$ cat src/rtl/alu_pkg.sv
// Shared ALU definitions: default widths, opcode encodings, beat indices
// and the status-word packing helper used by the result serializer.
package alu_pkg;

  localparam int DATA_W = 32;
  localparam int OUT_W  = 16;
  localparam int OP_W   = 6;

  // Opcode encodings produced by the ALU.
  localparam logic [5:0] OP_ADD   = 6'b000000;
  localparam logic [5:0] OP_SUB   = 6'b000001;
  localparam logic [5:0] OP_AND   = 6'b000010;
  localparam logic [5:0] OP_OR    = 6'b000011;
  localparam logic [5:0] OP_XOR   = 6'b000100;
  localparam logic [5:0] OP_SLL   = 6'b000101;
  localparam logic [5:0] OP_SRL   = 6'b000110;
  localparam logic [5:0] OP_SRA   = 6'b000111;
  localparam logic [5:0] OP_SLT   = 6'b001000;
  localparam logic [5:0] OP_SLTU  = 6'b001001;
  localparam logic [5:0] OP_ADDI  = 6'b001010;
  localparam logic [5:0] OP_ANDI  = 6'b001011;
  localparam logic [5:0] OP_ORI   = 6'b001100;
  localparam logic [5:0] OP_XORI  = 6'b001101;
  localparam logic [5:0] OP_SLTI  = 6'b001110;
  localparam logic [5:0] OP_SLTIU = 6'b001111;
  localparam logic [5:0] OP_SLLI  = 6'b010000;
  localparam logic [5:0] OP_SRLI  = 6'b010001;

  // Beat index within one serialized entry.
  localparam logic [1:0] BEAT_LO   = 2'd0;
  localparam logic [1:0] BEAT_HI   = 2'd1;
  localparam logic [1:0] BEAT_STAT = 2'd2;

  // Status beat layout: {2'b00, op, 5'b0, neg, zero, carry}.
  function automatic logic [15:0] status_word(input logic [5:0]  op,
                                              input logic        carry,
                                              input logic [31:0] result);
    logic neg;
    logic zero;
    neg  = result[31];
    zero = (result == 32'h0000_0000);
    return {2'b00, op, 5'b00000, neg, zero, carry};
  endfunction

endpackage

$ cat src/rtl/result_fifo.sv
// Synchronous FIFO holding packed {op, carry, result} entries.
// Pointers wrap explicitly at DEPTH-1 so any DEPTH >= 2 works.
module result_fifo #(
  parameter int WIDTH = 39,
  parameter int DEPTH = 4
) (
  input  logic                       clk,
  input  logic                       rst,
  input  logic                       push_i,
  input  logic                       pop_i,
  input  logic [WIDTH-1:0]           wr_data_i,
  output logic [WIDTH-1:0]           rd_data_o,
  output logic [$clog2(DEPTH+1)-1:0] count_o,
  output logic                       full_o,
  output logic                       empty_o
);

  localparam int CNT_W = $clog2(DEPTH + 1);
  localparam int PTR_W = (DEPTH > 1) ? $clog2(DEPTH) : 1;
  localparam logic [PTR_W-1:0] PTR_LAST = PTR_W'(DEPTH - 1);
  localparam logic [CNT_W-1:0] CNT_FULL = CNT_W'(DEPTH);

  logic [WIDTH-1:0] mem_q [DEPTH];
  logic [PTR_W-1:0] wr_ptr_q, wr_ptr_d;
  logic [PTR_W-1:0] rd_ptr_q, rd_ptr_d;
  logic [CNT_W-1:0] count_q, count_d;

  assign full_o    = (count_q == CNT_FULL);
  assign empty_o   = (count_q == {CNT_W{1'b0}});
  assign count_o   = count_q;
  assign rd_data_o = mem_q[rd_ptr_q];

  // Next-state for pointers and occupancy; simultaneous push/pop keeps count.
  always_comb begin
    wr_ptr_d = wr_ptr_q;
    rd_ptr_d = rd_ptr_q;
    count_d  = count_q;
    if (push_i) begin
      wr_ptr_d = (wr_ptr_q == PTR_LAST) ? {PTR_W{1'b0}} : wr_ptr_q + PTR_W'(1);
    end else begin
      wr_ptr_d = wr_ptr_q;
    end
    if (pop_i) begin
      rd_ptr_d = (rd_ptr_q == PTR_LAST) ? {PTR_W{1'b0}} : rd_ptr_q + PTR_W'(1);
    end else begin
      rd_ptr_d = rd_ptr_q;
    end
    case ({push_i, pop_i})
      2'b10:   count_d = count_q + CNT_W'(1);
      2'b01:   count_d = count_q - CNT_W'(1);
      default: count_d = count_q;
    endcase
  end

  // Pointer and occupancy registers, cleared by synchronous reset.
  always_ff @(posedge clk) begin
    if (rst) begin
      wr_ptr_q <= {PTR_W{1'b0}};
      rd_ptr_q <= {PTR_W{1'b0}};
      count_q  <= {CNT_W{1'b0}};
    end else begin
      wr_ptr_q <= wr_ptr_d;
      rd_ptr_q <= rd_ptr_d;
      count_q  <= count_d;
    end
  end

  // Entry storage; contents are only observed while count is non-zero.
  always_ff @(posedge clk) begin
    if (push_i) begin
      mem_q[wr_ptr_q] <= wr_data_i;
    end
  end

endmodule

$ cat src/rtl/alu_result_serializer.sv
// ALU result serializer: buffers ALU results and streams each one as
// OUT_W-bit beats (low half, high half) over a valid/ready handshake.
// Optional feature macro STATUS_BEAT_EN adds a third status beat per entry
// carrying {2'b00, op, 5'b0, neg, zero, carry}.
module alu_result_serializer
  import alu_pkg::*;
#(
  parameter int DATA_W = alu_pkg::DATA_W,
  parameter int OUT_W  = alu_pkg::OUT_W,
  parameter int OP_W   = alu_pkg::OP_W,
  parameter int DEPTH  = 4
) (
  input  logic                       clk,
  input  logic                       rst,
  input  logic                       in_valid,
  output logic                       in_ready,
  input  logic [DATA_W-1:0]          in_result,
  input  logic                       in_carry,
  input  logic [OP_W-1:0]            in_op,
  output logic                       out_valid,
  input  logic                       out_ready,
  output logic [OUT_W-1:0]           out_data,
  output logic                       out_carry,
  output logic                       out_last,
  output logic [$clog2(DEPTH+1)-1:0] count
);

  localparam int ENTRY_W = OP_W + 1 + DATA_W;
`ifdef STATUS_BEAT_EN
  localparam logic [1:0] LAST_BEAT = BEAT_STAT;
`else
  localparam logic [1:0] LAST_BEAT = BEAT_HI;
`endif

  logic [ENTRY_W-1:0] wr_entry_s;
  logic [ENTRY_W-1:0] head_s;
  logic [OP_W-1:0]    head_op_s;
  logic               head_carry_s;
  logic [DATA_W-1:0]  head_result_s;
  logic               fifo_full_s;
  logic               fifo_empty_s;
  logic               push_s;
  logic               pop_s;
  logic               beat_fire_s;
  logic               is_last_s;
  logic [1:0]         beat_q, beat_d;

  assign wr_entry_s    = {in_op, in_carry, in_result};
  assign head_op_s     = head_s[ENTRY_W-1 -: OP_W];
  assign head_carry_s  = head_s[DATA_W];
  assign head_result_s = head_s[DATA_W-1:0];

  // Handshake qualifiers derive from registered occupancy only (no ready bypass).
  assign in_ready    = !fifo_full_s;
  assign out_valid   = !fifo_empty_s;
  assign push_s      = in_valid && in_ready;
  assign beat_fire_s = out_valid && out_ready;
  assign is_last_s   = (beat_q == LAST_BEAT);
  assign pop_s       = beat_fire_s && is_last_s;

  result_fifo #(
    .WIDTH (ENTRY_W),
    .DEPTH (DEPTH)
  ) u_fifo (
    .clk       (clk),
    .rst       (rst),
    .push_i    (push_s),
    .pop_i     (pop_s),
    .wr_data_i (wr_entry_s),
    .rd_data_o (head_s),
    .count_o   (count),
    .full_o    (fifo_full_s),
    .empty_o   (fifo_empty_s)
  );

  // Beat index advances on each accepted beat and wraps after the last one.
  always_comb begin
    beat_d = beat_q;
    if (beat_fire_s) begin
      if (is_last_s) begin
        beat_d = BEAT_LO;
      end else begin
        beat_d = beat_q + 2'd1;
      end
    end else begin
      beat_d = beat_q;
    end
  end

  // Beat index register; reset discards any partly sent entry.
  always_ff @(posedge clk) begin
    if (rst) begin
      beat_q <= BEAT_LO;
    end else begin
      beat_q <= beat_d;
    end
  end

`ifndef STATUS_BEAT_EN
  // The opcode is only consumed by the status beat.
  logic unused_op_s;
  assign unused_op_s = ^head_op_s;
`endif

  // Output mux: head entry's current beat, all-zero while empty.
  always_comb begin
    out_data  = {OUT_W{1'b0}};
    out_carry = 1'b0;
    out_last  = 1'b0;
    if (!fifo_empty_s) begin
      out_carry = head_carry_s;
      out_last  = is_last_s;
      case (beat_q)
        BEAT_LO: out_data = head_result_s[OUT_W-1:0];
        BEAT_HI: out_data = head_result_s[DATA_W-1:OUT_W];
`ifdef STATUS_BEAT_EN
        BEAT_STAT: out_data = status_word(head_op_s, head_carry_s, head_result_s);
`endif
        default: out_data = {OUT_W{1'b0}};
      endcase
    end else begin
      out_data  = {OUT_W{1'b0}};
      out_carry = 1'b0;
      out_last  = 1'b0;
    end
  end

endmodule
$ cat config.mk
export PLATFORM = asap7
export DESIGN_NAME = alu_result_serializer
export DESIGN_NICKNAME = d
export VERILOG_FILES = /design/src/rtl/alu_pkg.sv /design/src/rtl/result_fifo.sv /design/src/rtl/alu_result_serializer.sv
export SDC_FILE = /design/constraint.sdc
export NUM_CORES = 1
export LEC_CHECK = 0
export BUFFER_PORTS_ARGS = -buffer_cell BUFx2_ASAP7_75t_R
export CELL_PAD_IN_SITES_DETAIL_PLACEMENT = 0
export CELL_PAD_IN_SITES_GLOBAL_PLACEMENT = 2
export CORE_AREA = 1 1 15.5 22.9
export CORNER = TC
export CTS_CLUSTER_DIAMETER = 20
export DETAILED_ROUTE_END_ITERATION = 16
export DIE_AREA = 0 0 16.5 23.9
export GPL_TIMING_DRIVEN = 0
export PLACE_DENSITY_LB_ADDON = 0.05
export SYNTH_ARGS = -nofsm -noshare
export SYNTH_HDL_FRONTEND = slang
export SYNTH_SLANG_ARGS = --single-unit
$ cat constraint.sdc
# times in ps, capacitances in fF
create_clock -name clk -period 265 [get_ports clk]
set_input_delay 13.25 -clock clk [delete_from_list [all_inputs] [get_ports clk]]
set_output_delay 13.25 -clock clk [all_outputs]
set_load 5 [all_outputs]
$ cat asap7_excerpts/config.mk
# From asap7/config.mk (excerpt)
# The design's config.mk overrides what is set with ?=.
export DONT_USE_CELLS          = *x1p*_ASAP7* *xp*_ASAP7*
export DONT_USE_CELLS          += SDF* ICG*
export IO_PLACER_H             ?= M4
export IO_PLACER_V             ?= M5
export MIN_ROUTING_LAYER       ?= M2
export MIN_CLK_ROUTING_LAYER   ?= M4
export MAX_ROUTING_LAYER       ?= M7
$ cat asap7_excerpts/tech.lef
# From asap7/lef/asap7_tech_1x_201209.lef (excerpt)
LAYER M1
  TYPE ROUTING ;
  DIRECTION VERTICAL ;
  PITCH 0.036 ;
  WIDTH 0.018 ;
END M1
LAYER M2
  TYPE ROUTING ;
  DIRECTION HORIZONTAL ;
  WIDTH 0.018 ;
  PITCH 0.045 0.036 ;
END M2
LAYER M3
  TYPE ROUTING ;
  DIRECTION VERTICAL ;
  PITCH 0.036 ;
  WIDTH 0.018 ;
END M3
LAYER M4
  TYPE ROUTING ;
  DIRECTION HORIZONTAL ;
  PITCH 0.048 ;
  WIDTH 0.024 ;
END M4
LAYER M5
  TYPE ROUTING ;
  DIRECTION VERTICAL ;
  PITCH 0.048 ;
  WIDTH 0.024 ;
END M5
LAYER M6
  TYPE ROUTING ;
  DIRECTION HORIZONTAL ;
  PITCH 0.064 ;
  WIDTH 0.032 ;
END M6
LAYER M7
  TYPE ROUTING ;
  DIRECTION VERTICAL ;
  PITCH 0.064 ;
  WIDTH 0.032 ;
  TYPE ROUTING ;
  DIRECTION VERTICAL ;
END M7
# From asap7/lef/asap7sc7p5t_28_R_1x_220121a.lef (excerpt)
SITE asap7sc7p5t
  CLASS CORE ;
  SIZE 0.054 BY 0.270 ;
END asap7sc7p5t
$ cat asap7_excerpts/setRC.tcl
# From asap7/setRC.tcl (excerpt)
# kohm/um and fF/um, for estimates until the routed wires are extracted.
set_layer_rc -layer M2 -resistance 4.62311E-02 -capacitance 1.84542E-01
set_layer_rc -layer M3 -resistance 3.63251E-02 -capacitance 1.53955E-01
set_layer_rc -layer M4 -resistance 2.03083E-02 -capacitance 1.89434E-01
set_layer_rc -layer M5 -resistance 1.93005E-02 -capacitance 1.71593E-01
set_layer_rc -layer M6 -resistance 1.18619E-02 -capacitance 1.76146E-01
set_layer_rc -layer M7 -resistance 1.25311E-02 -capacitance 1.47030E-01
set_wire_rc -signal -resistance 3.23151E-02 -capacitance 1.73323E-01
set_wire_rc -clock -resistance 5.13971E-02 -capacitance 1.44549E-01
$ cat asap7_excerpts/cells.lib
/* Excerpt of the cell library that the flow read, with its values unchanged. It holds, for a
   selection of cell families, the type with the most total area after synthesis of run 1. It also
   covers part of the worst setup path after synthesis of run 1. Delay tables are given for some
   arcs of that path. The other tables are samples, cut to their first index points. All files have
   the units and conditions of the first. Other cells, attributes and tables are omitted. */
/* asap7/lib/NLDM/asap7sc7p5t_AO_RVT_TT_nldm_211120.lib.gz */
library (asap7sc7p5t_AO_RVT_TT_nldm_211120) {
  delay_model : table_lookup;
  capacitive_load_unit (1,ff);
  leakage_power_unit : "1pW";
  time_unit : "1ps";
  voltage_unit : "1V";
  nom_temperature : 25;
  nom_voltage : 0.7;
  operating_conditions (PVT_0P7V_25C) {
    process : 1;
    temperature : 25;
    voltage : 0.7;
  }
  power_lut_template (power_template_7x7_x1) {
    variable_1 : input_transition_time;
    variable_2 : total_output_net_capacitance;
  }
  cell (AO21x1_ASAP7_75t_R) {
    area : 0.08748;
    leakage_power () {
      value : 121.333;
    }
    pin (Y) {
      direction : output;
      function : "(A1 * A2) + (B)";
      internal_power () {
        related_pin : "B";
        when : "(!A1 * !A2)";
        rise_power (power_template_7x7_x1) {
          index_1 ("5, 10, 20");
          index_2 ("0.72, 1.44");
          values ( \
            "0.101072, 0.105126", \
            "0.096912, 0.100737", \
            "0.092836, 0.0960597" \
          );
        }
      }
    }
    pin (A1) {
      direction : input;
      capacitance : 0.556025;
    }
    pin (A2) {
      direction : input;
      capacitance : 0.57002;
    }
    pin (B) {
      direction : input;
      capacitance : 0.570737;
    }
  }
}
/* asap7/lib/NLDM/asap7sc7p5t_INVBUF_RVT_TT_nldm_220122.lib.gz */
library (asap7sc7p5t_INVBUF_RVT_TT_nldm_211120) {
  lu_table_template (delay_template_7x7_x1) {
    variable_1 : input_net_transition;
    variable_2 : total_output_net_capacitance;
  }
  cell (BUFx12f_ASAP7_75t_R) {
    area : 0.26244;
    pin (Y) {
      direction : output;
      function : "A";
      timing () {
        related_pin : "A";
        timing_sense : positive_unate;
        timing_type : combinational;
        cell_fall (delay_template_7x7_x1) {
          index_1 ("5, 10, 20, 40, 80, 160, 320");
          index_2 ("5.76, 11.52, 23.04, 46.08, 92.16, 184.32, 368.64");
          values ( \
            "16.2531, 18.6136, 22.5512, 29.5339, 42.7988, 68.9533, 121.104", \
            "18.1214, 20.4883, 24.4453, 31.4325, 44.7167, 70.8636, 122.995", \
            "21.6225, 23.9807, 27.9103, 34.9016, 48.1752, 74.3416, 126.496", \
            "27.5888, 30.0249, 34.0631, 41.1239, 54.4568, 80.5981, 132.747", \
            "35.7581, 38.3931, 42.6129, 49.87, 63.2443, 89.4197, 141.538", \
            "46.9161, 49.8208, 54.4359, 61.9201, 75.4442, 101.596, 153.748", \
            "62.2664, 65.6266, 70.7808, 78.7848, 92.6449, 118.666, 170.649" \
          );
        }
      }
    }
    pin (A) {
      direction : input;
      capacitance : 2.34288;
    }
  }
  cell (INVx4_ASAP7_75t_R) {
    area : 0.08748;
    pin (Y) {
      direction : output;
      function : "!A";
      timing () {
        related_pin : "A";
        timing_sense : negative_unate;
        timing_type : combinational;
        cell_fall (delay_template_7x7_x1) {
          index_1 ("5, 10, 20, 40, 80, 160, 320");
          index_2 ("2.88, 5.76, 11.52, 23.04, 46.08, 92.16, 184.32");
          values ( \
            "5.77387, 8.1719, 12.8876, 22.3056, 41.0858, 78.6737, 153.832", \
            "7.3937, 9.92727, 14.6436, 24.0479, 42.7903, 80.4096, 155.504", \
            "9.68742, 13.0611, 18.2537, 27.7135, 46.4989, 84.037, 159.265", \
            "12.6876, 17.405, 24.3913, 34.9901, 53.5655, 91.2315, 166.59", \
            "16.5167, 23.0462, 32.7445, 46.9008, 68.0923, 105.41, 180.271", \
            "21.3209, 30.2569, 43.6063, 62.9161, 92.1205, 134.655, 209.699", \
            "26.8802, 39.1896, 57.7266, 84.6504, 124.323, 182.389, 268.219" \
          );
        }
      }
    }
    pin (A) {
      direction : input;
      capacitance : 2.33645;
    }
  }
}
/* asap7/lib/NLDM/asap7sc7p5t_OA_RVT_TT_nldm_211120.lib.gz */
library (asap7sc7p5t_OA_RVT_TT_nldm_211120) {
  cell (OA21x2_ASAP7_75t_R) {
    area : 0.10206;
    leakage_power () {
      value : 177.822;
    }
    pin (Y) {
      direction : output;
      function : "(A1 * B) + (A2 * B)";
    }
    pin (A1) {
      direction : input;
      capacitance : 0.554684;
    }
    pin (A2) {
      direction : input;
      capacitance : 0.584891;
    }
    pin (B) {
      direction : input;
      capacitance : 0.572654;
    }
  }
}
/* asap7/lib/NLDM/asap7sc7p5t_SEQ_RVT_TT_nldm_220123.lib */
library (asap7sc7p5t_SEQ_RVT_TT_nldm_220123) {
  power_lut_template (passive_power_template_7x1) {
    variable_1 : input_transition_time;
  }
  cell (DFFHQNx1_ASAP7_75t_R) {
    area : 0.2916;
    leakage_power () {
      value : 229.737;
    }
    pin (QN) {
      direction : output;
      function : "IQN";
    }
    pin (CLK) {
      direction : input;
      capacitance : 0.474736;
      internal_power () {
        when : "(!D * !QN)";
        fall_power (passive_power_template_7x1) {
          index_1 ("5, 10, 20");
          values ( \
            "0.573837, 0.570405, 0.564506" \
          );
        }
      }
    }
    pin (D) {
      direction : input;
      capacitance : 0.558822;
    }
    ff (IQN,IQNN) {
      clocked_on : "CLK";
      next_state : "!D";
    }
  }
}
/* asap7/lib/NLDM/asap7sc7p5t_SIMPLE_RVT_TT_nldm_211120.lib.gz */
library (asap7sc7p5t_SIMPLE_RVT_TT_nldm_211120) {
  lu_table_template (delay_template_7x7_x1) {
    variable_1 : input_net_transition;
    variable_2 : total_output_net_capacitance;
  }
  cell (AND3x1_ASAP7_75t_R) {
    area : 0.08748;
    leakage_power () {
      value : 100.76;
    }
    pin (Y) {
      direction : output;
      function : "(A * B * C)";
      timing () {
        related_pin : "C";
        timing_sense : positive_unate;
        timing_type : combinational;
        cell_fall (delay_template_7x7_x1) {
          index_1 ("5, 10, 20, 40, 80, 160, 320");
          index_2 ("0.72, 1.44, 2.88, 5.76, 11.52, 23.04, 46.08");
          values ( \
            "15.2217, 17.9227, 22.8361, 32.3047, 51.0386, 88.4037, 163.031", \
            "17.0598, 19.7513, 24.6789, 34.1354, 52.8242, 90.1979, 164.866", \
            "20.4921, 23.1757, 28.1149, 37.596, 56.3429, 93.7186, 168.351", \
            "25.9776, 28.7748, 33.8401, 43.3522, 62.1222, 99.5001, 174.129", \
            "33.5416, 36.483, 41.5734, 51.1135, 69.9449, 107.366, 182.001", \
            "43.6568, 46.8735, 52.1871, 61.8455, 80.6515, 118.115, 192.813", \
            "57.1916, 60.8755, 66.6782, 76.5294, 95.3139, 132.64, 207.373" \
          );
        }
      }
    }
    pin (A) {
      direction : input;
      capacitance : 0.589755;
    }
    pin (B) {
      direction : input;
      capacitance : 0.553015;
    }
    pin (C) {
      direction : input;
      capacitance : 0.55229;
    }
  }
  cell (NAND2x1_ASAP7_75t_R) {
    area : 0.08748;
    leakage_power () {
      value : 91.2355;
    }
    pin (Y) {
      direction : output;
      function : "(!A) + (!B)";
    }
    pin (A) {
      direction : input;
      capacitance : 0.990183;
    }
    pin (B) {
      direction : input;
      capacitance : 0.990331;
    }
  }
}
### Word-level counts from Yosys, hierarchy flattened

Memories as Yosys holds them, arrays and structs flattened. A register that Yosys moved wholly into a read port is not among the register bits.
Index checks and enable logic that the tools add are counted.

| storage, ports and cells | value |
|---|---|
| bits in registers | 9 |
| memory bits (writable) | 156 |
| input port bits | 43 |
| output and inout bits | 23 |
| logic and storage cells | 36 |
| memories | 1 |

Memory list:

| memory | depth | bits a word | rd ports | clocked after memory_dff | write ports | line | source |
|---|---|---|---|---|---|---|---|
| u_fifo.mem_q | 4 | 39 | 1 | 1 | 1 | result_fifo.sv:23 | `logic [WIDTH-1:0] mem_q [DEPTH];` |

| cells by class | value |
|---|---|
| $add $sub $neg | 5 |
| equality and inequality tests | 6 |
| mux-type cells | 12 |
| reduce and logical (&&, ||, !) cells | 8 |

Operators with widths:

| cell | number |
|---|---|
| case mux 16 bit (2 select lines) | 1 |
| two-way mux 16 bit | 1 |
| two-way mux 2 bit | 5 |
| adder 2 x 1 -> 2 bit, second input constant | 3 |
| equality test 2 bit, second input constant | 3 |
| case mux 3 bit (2 select lines) | 1 |
| equality test 2 x 1 -> 1 bit, second input constant | 2 |
| two-way mux 1 bit | 4 |
| adder 3 x 1 -> 3 bit, second input constant | 1 |
| equality test 3 bit, second input constant | 1 |
| logical AND 1 bit | 3 |
| zero test 3 bit | 1 |
| subtractor 3 x 1 -> 3 bit, second input constant | 1 |
| zero test 1 bit | 2 |
| zero test 2 bit | 1 |
| nonzero test 2 bit | 1 |

### Longest topological paths before layout

Gate-level depths: netlist of run 1.

| logic depth | value |
|---|---|
| depth after elaboration | 6 |
| depth in mapped cells | 7 |
| depth with buffers taken out | 5 |

### Modules after synthesis

From an unflattened synthesis of run 1, not the netlist that was laid out.

| second synthesis, totals | value |
|---|---|
| cells, all modules | 921 |
| area, all modules | 117.296 um^2 |

By module, submodules not included:

| module | times used | cells each | area an instance (um^2) | sequential area each (um^2) |
|---|---|---|---|---|
| result_fifo | 1 | 852 | 110.137 | 48.114 |
| alu_result_serializer | 1 | 69 | 7.159 | 0.583 |

### Least setup slack after synthesis of run 1

Ideal clock, no wire load.

| path | value |
|---|---|
| path type | register -> output |
| from | register u_fifo.count_q[1], in the netlist u_fifo.count_o[1] |
| to | output port out_data[10] |
| arrival time | 233.5 ps |
| data required time | 251.8 ps |
| path slack | 18.2 ps |
| cell stages (with the launch flop) | 7 |
| buffers on the path | 2 |
| path through | DFFHQNx1 > AND3x2 > INVx4 > BUFx12f > AND3x1 > BUFx3 > AO21x1 |

| on the way | value |
|---|---|
| cells in the longest elaborated chain, start to end | 2 |

RTL lines:

| what | line | source |
|---|---|---|
| from (decl) | result_fifo.sv:26 | `logic [CNT_W-1:0] count_q, count_d;` |
| from (signal assigned) | result_fifo.sv:60 | `count_q <= {CNT_W{1'b0}};` |
| from (signal assigned) | result_fifo.sv:64 | `count_q <= count_d;` |
| zero test 3 bit | result_fifo.sv:29 | `assign empty_o = (count_q == {CNT_W{1'b0}});` |
| two-way mux 16 bit | alu_result_serializer.sv:110 | `if (!fifo_empty_s) begin` |
| to (decl) | alu_result_serializer.sv:22 | `output logic [OUT_W-1:0] out_data,` |

No other way between the ends.

### Use of the excerpt's cells after synthesis of run 1

Cells by type:

| cell type | number | area (um^2) |
|---|---|---|
| DFFHQNx1 | 143 | 41.699 |
| AO21x1 | 133 | 11.635 |
| OA21x2 | 59 | 6.022 |
| NAND2x1 | 55 | 4.811 |
| AND3x1 | 42 | 3.674 |
| BUFx12f | 1 | 0.262 |
| INVx4 | 1 | 0.087 |
| types not in the excerpt (31) | 346 | 31.245 |
| total | 780 | 99.436 |

### Cell delays on the worst setup path before layout of run 1

Ideal clock, no wire load.

| start of the path | value |
|---|---|
| path type | register -> output |
| clock arrival at the launching flip-flop | 0.0 ps |

Arc by arc:

| cell type | pins | edges | input slew (ps) | fanout | output load (fF) | arc delay (ps) | output arrival (ps) |
|---|---|---|---|---|---|---|---|
| DFFHQNx1 | CLK -> QN | rise -> rise | 0.0 | 7 | 4.12 | 63.7 | 63.7 |
| AND3x2 | B -> Y | rise -> rise | 47.3 | 3 | 3.38 | 42.6 | 106.3 |
| INVx4 | A -> Y | rise -> fall | 23.6 | 2 | 2.81 | 10.1 | 116.4 |
| BUFx12f | A -> Y | fall -> fall | 10.6 | 10 | 10.03 | 20.1 | 136.5 |
| AND3x1 | C -> Y | fall -> fall | 11.3 | 4 | 2.27 | 23.0 | 159.5 |
| BUFx3 | A -> Y | fall -> fall | 18.9 | 10 | 9.93 | 32.3 | 191.8 |
| AO21x1 | A1 -> Y | fall -> fall | 26.6 | 1 | 5.00 | 41.7 | 233.5 |

| end of the path | value |
|---|---|
| arrival time | 233.5 ps |
| data required time | 251.7 ps |
| path slack | 18.2 ps |

==> flow_summary.yaml, run 1 <==
clock_tree:
  htreeDepth: 4
  cts_sinks: 143
  cts_root_buf: "BUFx8"
  cts_tree: "built"
  cts_buffer_depth: 2
  cts_buffers: 17
  path_clk_slew_ps: 13
  clk_latency_ps: 84
global_routing:
  grt_max_degree: 17
  grt_util_m3_pct: 22.2
  grt_usage_pct: 9.51
  overflow: 0
  busiest_layer: "M3"
  grt_pass1_vias: 7440
  m4_usage_pct: 2.46
  grt_pass1_wl_mm: 4.41
  gr-usage-m2_pct: 19.0
sta:
  fmax_ghz: 2.95
  maxSlewHeadroom_pct: 65.7
  fin_crit_sh_pct: 128
  worst_slack_ps: -74.1
  setup_viol: 131
  rsz0062_at_grt: "yes"
  finalClockSkew_ps: 11.3
  tns_ps: -2267
  fin_crit_ps: 339
  worstMarginPinSlew_ps: 110
  drv_slew: 0
  hold_violations: 0
detailed_routing:
  routedWlPerCell_microns: 2.69
  vias: 8128
  drt_pass1_iterations: 4
  drtIter0Drc: 134
  drc: 0
  routed_wl_mm: 3.21
  ant_nets: 0
  drt-vias-per-instance: 6.82
setup_path:
  critPathLaunchType: "flip-flop"
  crit_fanout: 10
  cp_data_required_time_ps: 252
  cp-end-kind: "output port"
  critPathKind: "reg2out"
  cp_data_arrival_time_ps: 326
floorplanning:
  fp.dieW_microns: 16.5
  core_region_area_sq_um: 313
  io_pins: 66
  dieArea_sq_um: 394
  initial_utilization_pct: 31.8
  die-height_microns: 23.9
  num_rows: 80
synth:
  synth_ff_type: "DFFHQNx1"
  synth.distinct_cells: 38
  yosysWarningCount: 1
  synth.ff_latch_count: 143
  post_synth.cell_area_avg_sq_um: 0.127
  ys_seq_area_share_pct: 41.9
  async_flop_share_pct: 0
  syn_area_sq_um: 99.4
  syn_nets: 823
  postSynthCellCount: 780
power:
  peakVddDrop_mv: 5.85
  power_mw: 2.60
  power_leakage_nw: 141
  p_per_area_nw_per_um2: 18900
cells_and_area:
  drive_above_1_share_pct: 44.2
  diodes: 0
  syn_to_final_growth_pct: 37.9
  nets: 1062
  fin_cells: 1192
job:
  maxCapViolations: 0
min_path:
  hold_path.class: "in2reg"
placed_design:
  place_inst: 999
  dpl.hpwl_mm: 2.18
  port_buffers: 59
  gp_congestion: 0.566
outcome:
  violations: "setup timing"
  status: "finished with violations"
per-stage QoR:
stage               utilization, %  setup WS, ps  instance area (sq um)  hold slack (ps)
global route                  43.9         -84.0                    137            0.756
global placement              34.7         -21.5                    108             32.3
finish                        43.9         -74.1                    137             3.29
floorplan                        -          18.2                   99.4             9.72
CTS                           41.3         -76.4                    129             1.69
detailed placement            34.7         -21.1                    108             32.3
worst paths after layout:
path | startpoint | endpoint | slack [ps] | depth (start not counted)
worst max register to register | u_fifo.count_o[0]$_SDFFE_PP0P_ | u_fifo.mem_q[0][17]$_DFFE_PP_ | -18 | 9
worst min-delay path | in_valid | u_fifo.count_o[1]$_SDFFE_PP0P_ | 3 | 4
worst max-delay path | flip-flop | out_data[13] | -74 | 6
worst min register to register | u_fifo.mem_q[2][6]$_DFFE_PP_ | u_fifo.mem_q[2][6]$_DFFE_PP_ | 64 | 2
routing by layer:
metal  wire, microns  vias up
M1                 -     3167
M2              1160     4581
M3              1800      335
M4               192       45
M5                60        0
M6                 0        0
M7                 0        -
synthesized netlist by cell type, types with 2 or more instances:
| cell | instances | area (sq um) |
|---|---|---|
| NAND2x1 | 55 | 4.81 |
| AND2x4 | 2 | 0.292 |
| AO21x1 | 133 | 11.6 |
| BUFx2 | 43 | 3.13 |
| BUFx4 | 2 | 0.204 |
| DFFHQNx1 | 143 | 41.7 |
| NOR2x1 | 9 | 0.787 |
| AO221x1 | 8 | 1.17 |
| AOI21x1 | 66 | 7.70 |
| OA211x2 | 41 | 4.78 |
| OR3x1 | 34 | 2.97 |
| INVx1 | 77 | 3.37 |
| OR5x1 | 2 | 0.233 |
| BUFx3 | 15 | 1.31 |
| OA21x2 | 59 | 6.02 |
| AND3x1 | 42 | 3.67 |
| OR2x2 | 9 | 0.787 |
| AND4x2 | 2 | 0.233 |
| OAI21x1 | 9 | 1.05 |
| AND2x2 | 11 | 0.962 |
cell families (layout without fill, tap and decap cells):
| logic type | Yosys count | after routing | synth area share [%] |
|---|---|---|---|
| compound gates | 322 | 322 | 33.6 |
| buf+inv | 143 | 394 | 8.86 |
| simple gates | 170 | 171 | 15.3 |
| xor+xnor | 2 | 2 | 0.323 |
| flops | 143 | 143 | 41.9 |
sequential cells by signal, indices dropped and copies added (netlist names), named ones only:
name and count:
u_fifo.count_o 3, u_fifo.rd_ptr_q 2, u_fifo.wr_ptr_q 2, beat_q 2
u_fifo.mem_q 132
power by group:
group	switching [mW]	leakage, nW	internal (mW)	total [mW]
clock	0.297	11.8	0.589	0.886
combinational	0.298	96.0	0.373	0.671
sequential	0.0957	32.8	0.943	1.04
placed cells by master, fill, tap and decap left out, types with 23 or more instances in the layout:
cell      count
BUFx2       156
DFFHQNx1    141
AO21x1      133
INVx1        75
AOI21x1      66
OA21x2       59
BUFx6f       54
NAND2x1      53
BUFx3        43
OA211x2      41
AND3x1       41
OR3x1        34
BUFx12f      23
what timing repair did:
item	CTS	global route
endpoints found under the hold margin	143	0
cloned	3	17
setup endpoints to repair	52	134
setup buffers	12	28
hold buffers	108	0
resized for setup	127	97
pin swaps	24	95
critical path, stage by stage (launching register included):
cell and delay (ps):
DFFHQNx2 73, BUFx6f 29, BUFx6f 21, OA211x2 38
AO21x1 29, AO21x1 26, BUFx3 24
final cells by class:
type                            instances  area [sq um]
Fill cell                            1640           175
Sequential cell                       143          41.7
Clock inverter                          5         0.365
Clock buffer                           27          7.38
Multi-Input combinational cell        495          49.6
Timing Repair Buffer                  222          20.4
Tap cell                              160          4.67
Buffer                                 61          9.42
Inverter                               79          3.54
(Power assumes the default switching activity.)
==> run 2: changes to the inputs <==
--- a/config.mk
+++ b/config.mk
@@ -5,7 +5,7 @@
 export SDC_FILE = /design/constraint.sdc
 export NUM_CORES = 1
 export LEC_CHECK = 0
-export BUFFER_PORTS_ARGS = -buffer_cell BUFx2_ASAP7_75t_R
+export BUFFER_PORTS_ARGS = -buffer_cell BUFx4_ASAP7_75t_R
 export CELL_PAD_IN_SITES_DETAIL_PLACEMENT = 0
 export CELL_PAD_IN_SITES_GLOBAL_PLACEMENT = 2
 export CORE_AREA = 1 1 15.5 22.9
==> run 2 against run 1 <==
Compared with the run above: the flow still finishes with violations (setup timing); hold slack got worse by 0.70 ps; first-iteration DRC count rose by 1.5%; wire length fell by 4.1%; core utilization fell by 1.6 points; design area fell by 3.6%; flip-flop and latch count did not move; non-clock buffer count fell by 34; largest power group unchanged; combinational power fell by 3.4%.
==> flow_summary.yaml, run 2 (synthesis results as in run 1) <==
outcome:
  status: "finished with violations"
  violations: "setup timing"
sta:
  setup_viol: 18
  fmax_ghz: 2.97
  maxSlewHeadroom_pct: 73.3
  holdWs_ps: 2.59
  finalClockSkew_ps: 5.66
  hold_violations: 0
  fin_crit_ps: 336
  worst_slack_ps: -71.2
  worstMarginPinSlew_ps: 85.5
  fin_crit_sh_pct: 127
  rsz0062_at_grt: "yes"
  drv_slew: 0
cells_and_area:
  final_common_cell: "DFFHQNx1"
  largest_reg_flops: 132
  largest-register: "u_fifo.mem_q"
  nets: 1027
  diodes: 0
  layout_common_cells: "141 x DFFHQNx1, 133 x AO21x1, 114 x BUFx2, 76 x INVx1, 66 x AOI21x1"
  syn_to_final_growth_pct: 33.0
  drive_above_1_share_pct: 42.2
setup_path:
  cp-end-kind: "output port"
  crit_fanout: 10
  cp_data_required_time_ps: 252
  r2r_start: "u_fifo.count_o[0]$_SDFFE_PP0P_"
  critPathKind: "reg2out"
  cp_data_arrival_time_ps: 323
  critPathLaunchType: "flip-flop"
global_routing:
  grt_pass1_vias: 7452
  gr-usage-m2_pct: 19.5
  busiest_layer: "M3"
  overflow: 0
  m4_usage_pct: 2.07
  grt_max_degree: 17
  grt_pass1_wl_mm: 4.42
  grt_util_m3_pct: 22.1
  grt_usage_pct: 9.58
min_path:
  hold_path.class: "in2reg"
  hold_start: "in_result[19]"
power:
  power_leakage_nw: 132
  power_mw: 2.53
  power_frac_seq_pct: 41.1
  swShare_pct: 27.0
  p_int_mw: 1.85
  p_per_area_nw_per_um2: 19100
  p_switching_mw: 0.682
  clockPowerShare_pct: 33.3
  peakVddDrop_mv: 5.84
  combPwrFrac_pct: 25.6
floorplanning:
  die-height_microns: 23.9
  initial_utilization_pct: 31.8
  io_pins: 66
  core_region_area_sq_um: 313
  fp.dieW_microns: 16.5
  dieArea_sq_um: 394
  num_rows: 80
clock_tree:
  cts_buffers: 17
  cts_sinks: 143
  cts_buffer_depth: 2
  clk_latency_ps: 79
  cts_tree: "built"
  htreeDepth: 4
  cts_root_buf: "BUFx8"
  path_clk_slew_ps: 13
job:
  maxCapViolations: 0
detailed_routing:
  ant_nets: 0
  drc: 0
  vias: 8038
  drtIter0Drc: 136
  drt-vias-per-instance: 6.95
  routedWlPerCell_microns: 2.66
  drt_pass1_iterations: 3
  routed_wl_mm: 3.08
placed_design:
  dpl.hpwl_mm: 2.17
  port_buffers: 59
  gp_congestion: 0.571
run 2: metrics by stage:
| step | setup TNS [ps] | util (%) | cell area (sq um) | instances | worst slack [ps] |
|---|---|---|---|---|---|
| after floorplan | 0 | - | 99.4 | 780 | 18.2 |
| after global placement | -281 | 35.2 | 110 | 999 | -24.8 |
| after detailed placement | -275 | 35.2 | 110 | 999 | -24.5 |
| after CTS | -1229 | 41.5 | 130 | 1137 | -72.0 |
| after global routing | -1371 | 42.3 | 132 | 1157 | -80.3 |
| final | -1159 | 42.3 | 132 | 1157 | -71.2 |
run 2: worst max-delay path: stages (launching register included):
cell	delay (ps)
DFFHQNx2	73
BUFx3	30
BUFx6f	21
OA211x2	40
OA21x2	29
AO21x1	26
BUFx6f	21
run 2: final timing paths:
kind | endpoint | slack [ps] | depth (start not counted)
max | out_data[6] | -71 | 6
min | u_fifo.mem_q[0][19]$_DFFE_PP_ | 3 | 4
min reg2reg | flip-flop | 62 | 2
max reg2reg | u_fifo.mem_q[2][20]$_DFFE_PP_ | 5 | 7
run 2: cell type report:
cell class / instances / area (sq um)
fillers: 1615 / 180
multi-input cells: 494 / 49.4
flip-flops and latches: 143 / 41.7
repair buffers: 187 / 17.3
plain buffers: 62 / 8.33
clock buffers: 26 / 6.81
well taps: 160 / 4.67
inverters: 79 / 3.54
clock inverters: 6 / 0.496
run 2: per-layer routing:
layer	share of wire, %	wire length [microns]	up-vias
M7	0	0	-
M6	0	0	0
M5	1.8	55	0
M4	5.1	158	39
M3	55	1710	343
M2	38	1160	4560
M1	-	-	3096
run 2: repair_timing:
| action | CTS | global route |
|---|---|---|
| gates cloned | 6 | 4 |
| resized for setup | 139 | 19 |
| setup endpoints to repair | 37 | 82 |
| pin swaps | 35 | 13 |
| hold buffers | 90 | 4 |
| setup buffers | 11 | 14 |
| hold endpoints to repair | 143 | 11 |
run 2: power by group through the flow:
stage	registers [mW]	clock network, mW	logic, mW
final	1.04	0.843	0.648
after CTS	1.04	0.850	0.636
after global placement	1.06	0	0.574
after floorplan	1.05	0	0.473
after global routing	1.05	0.872	0.679
after detailed placement	1.06	0	0.578
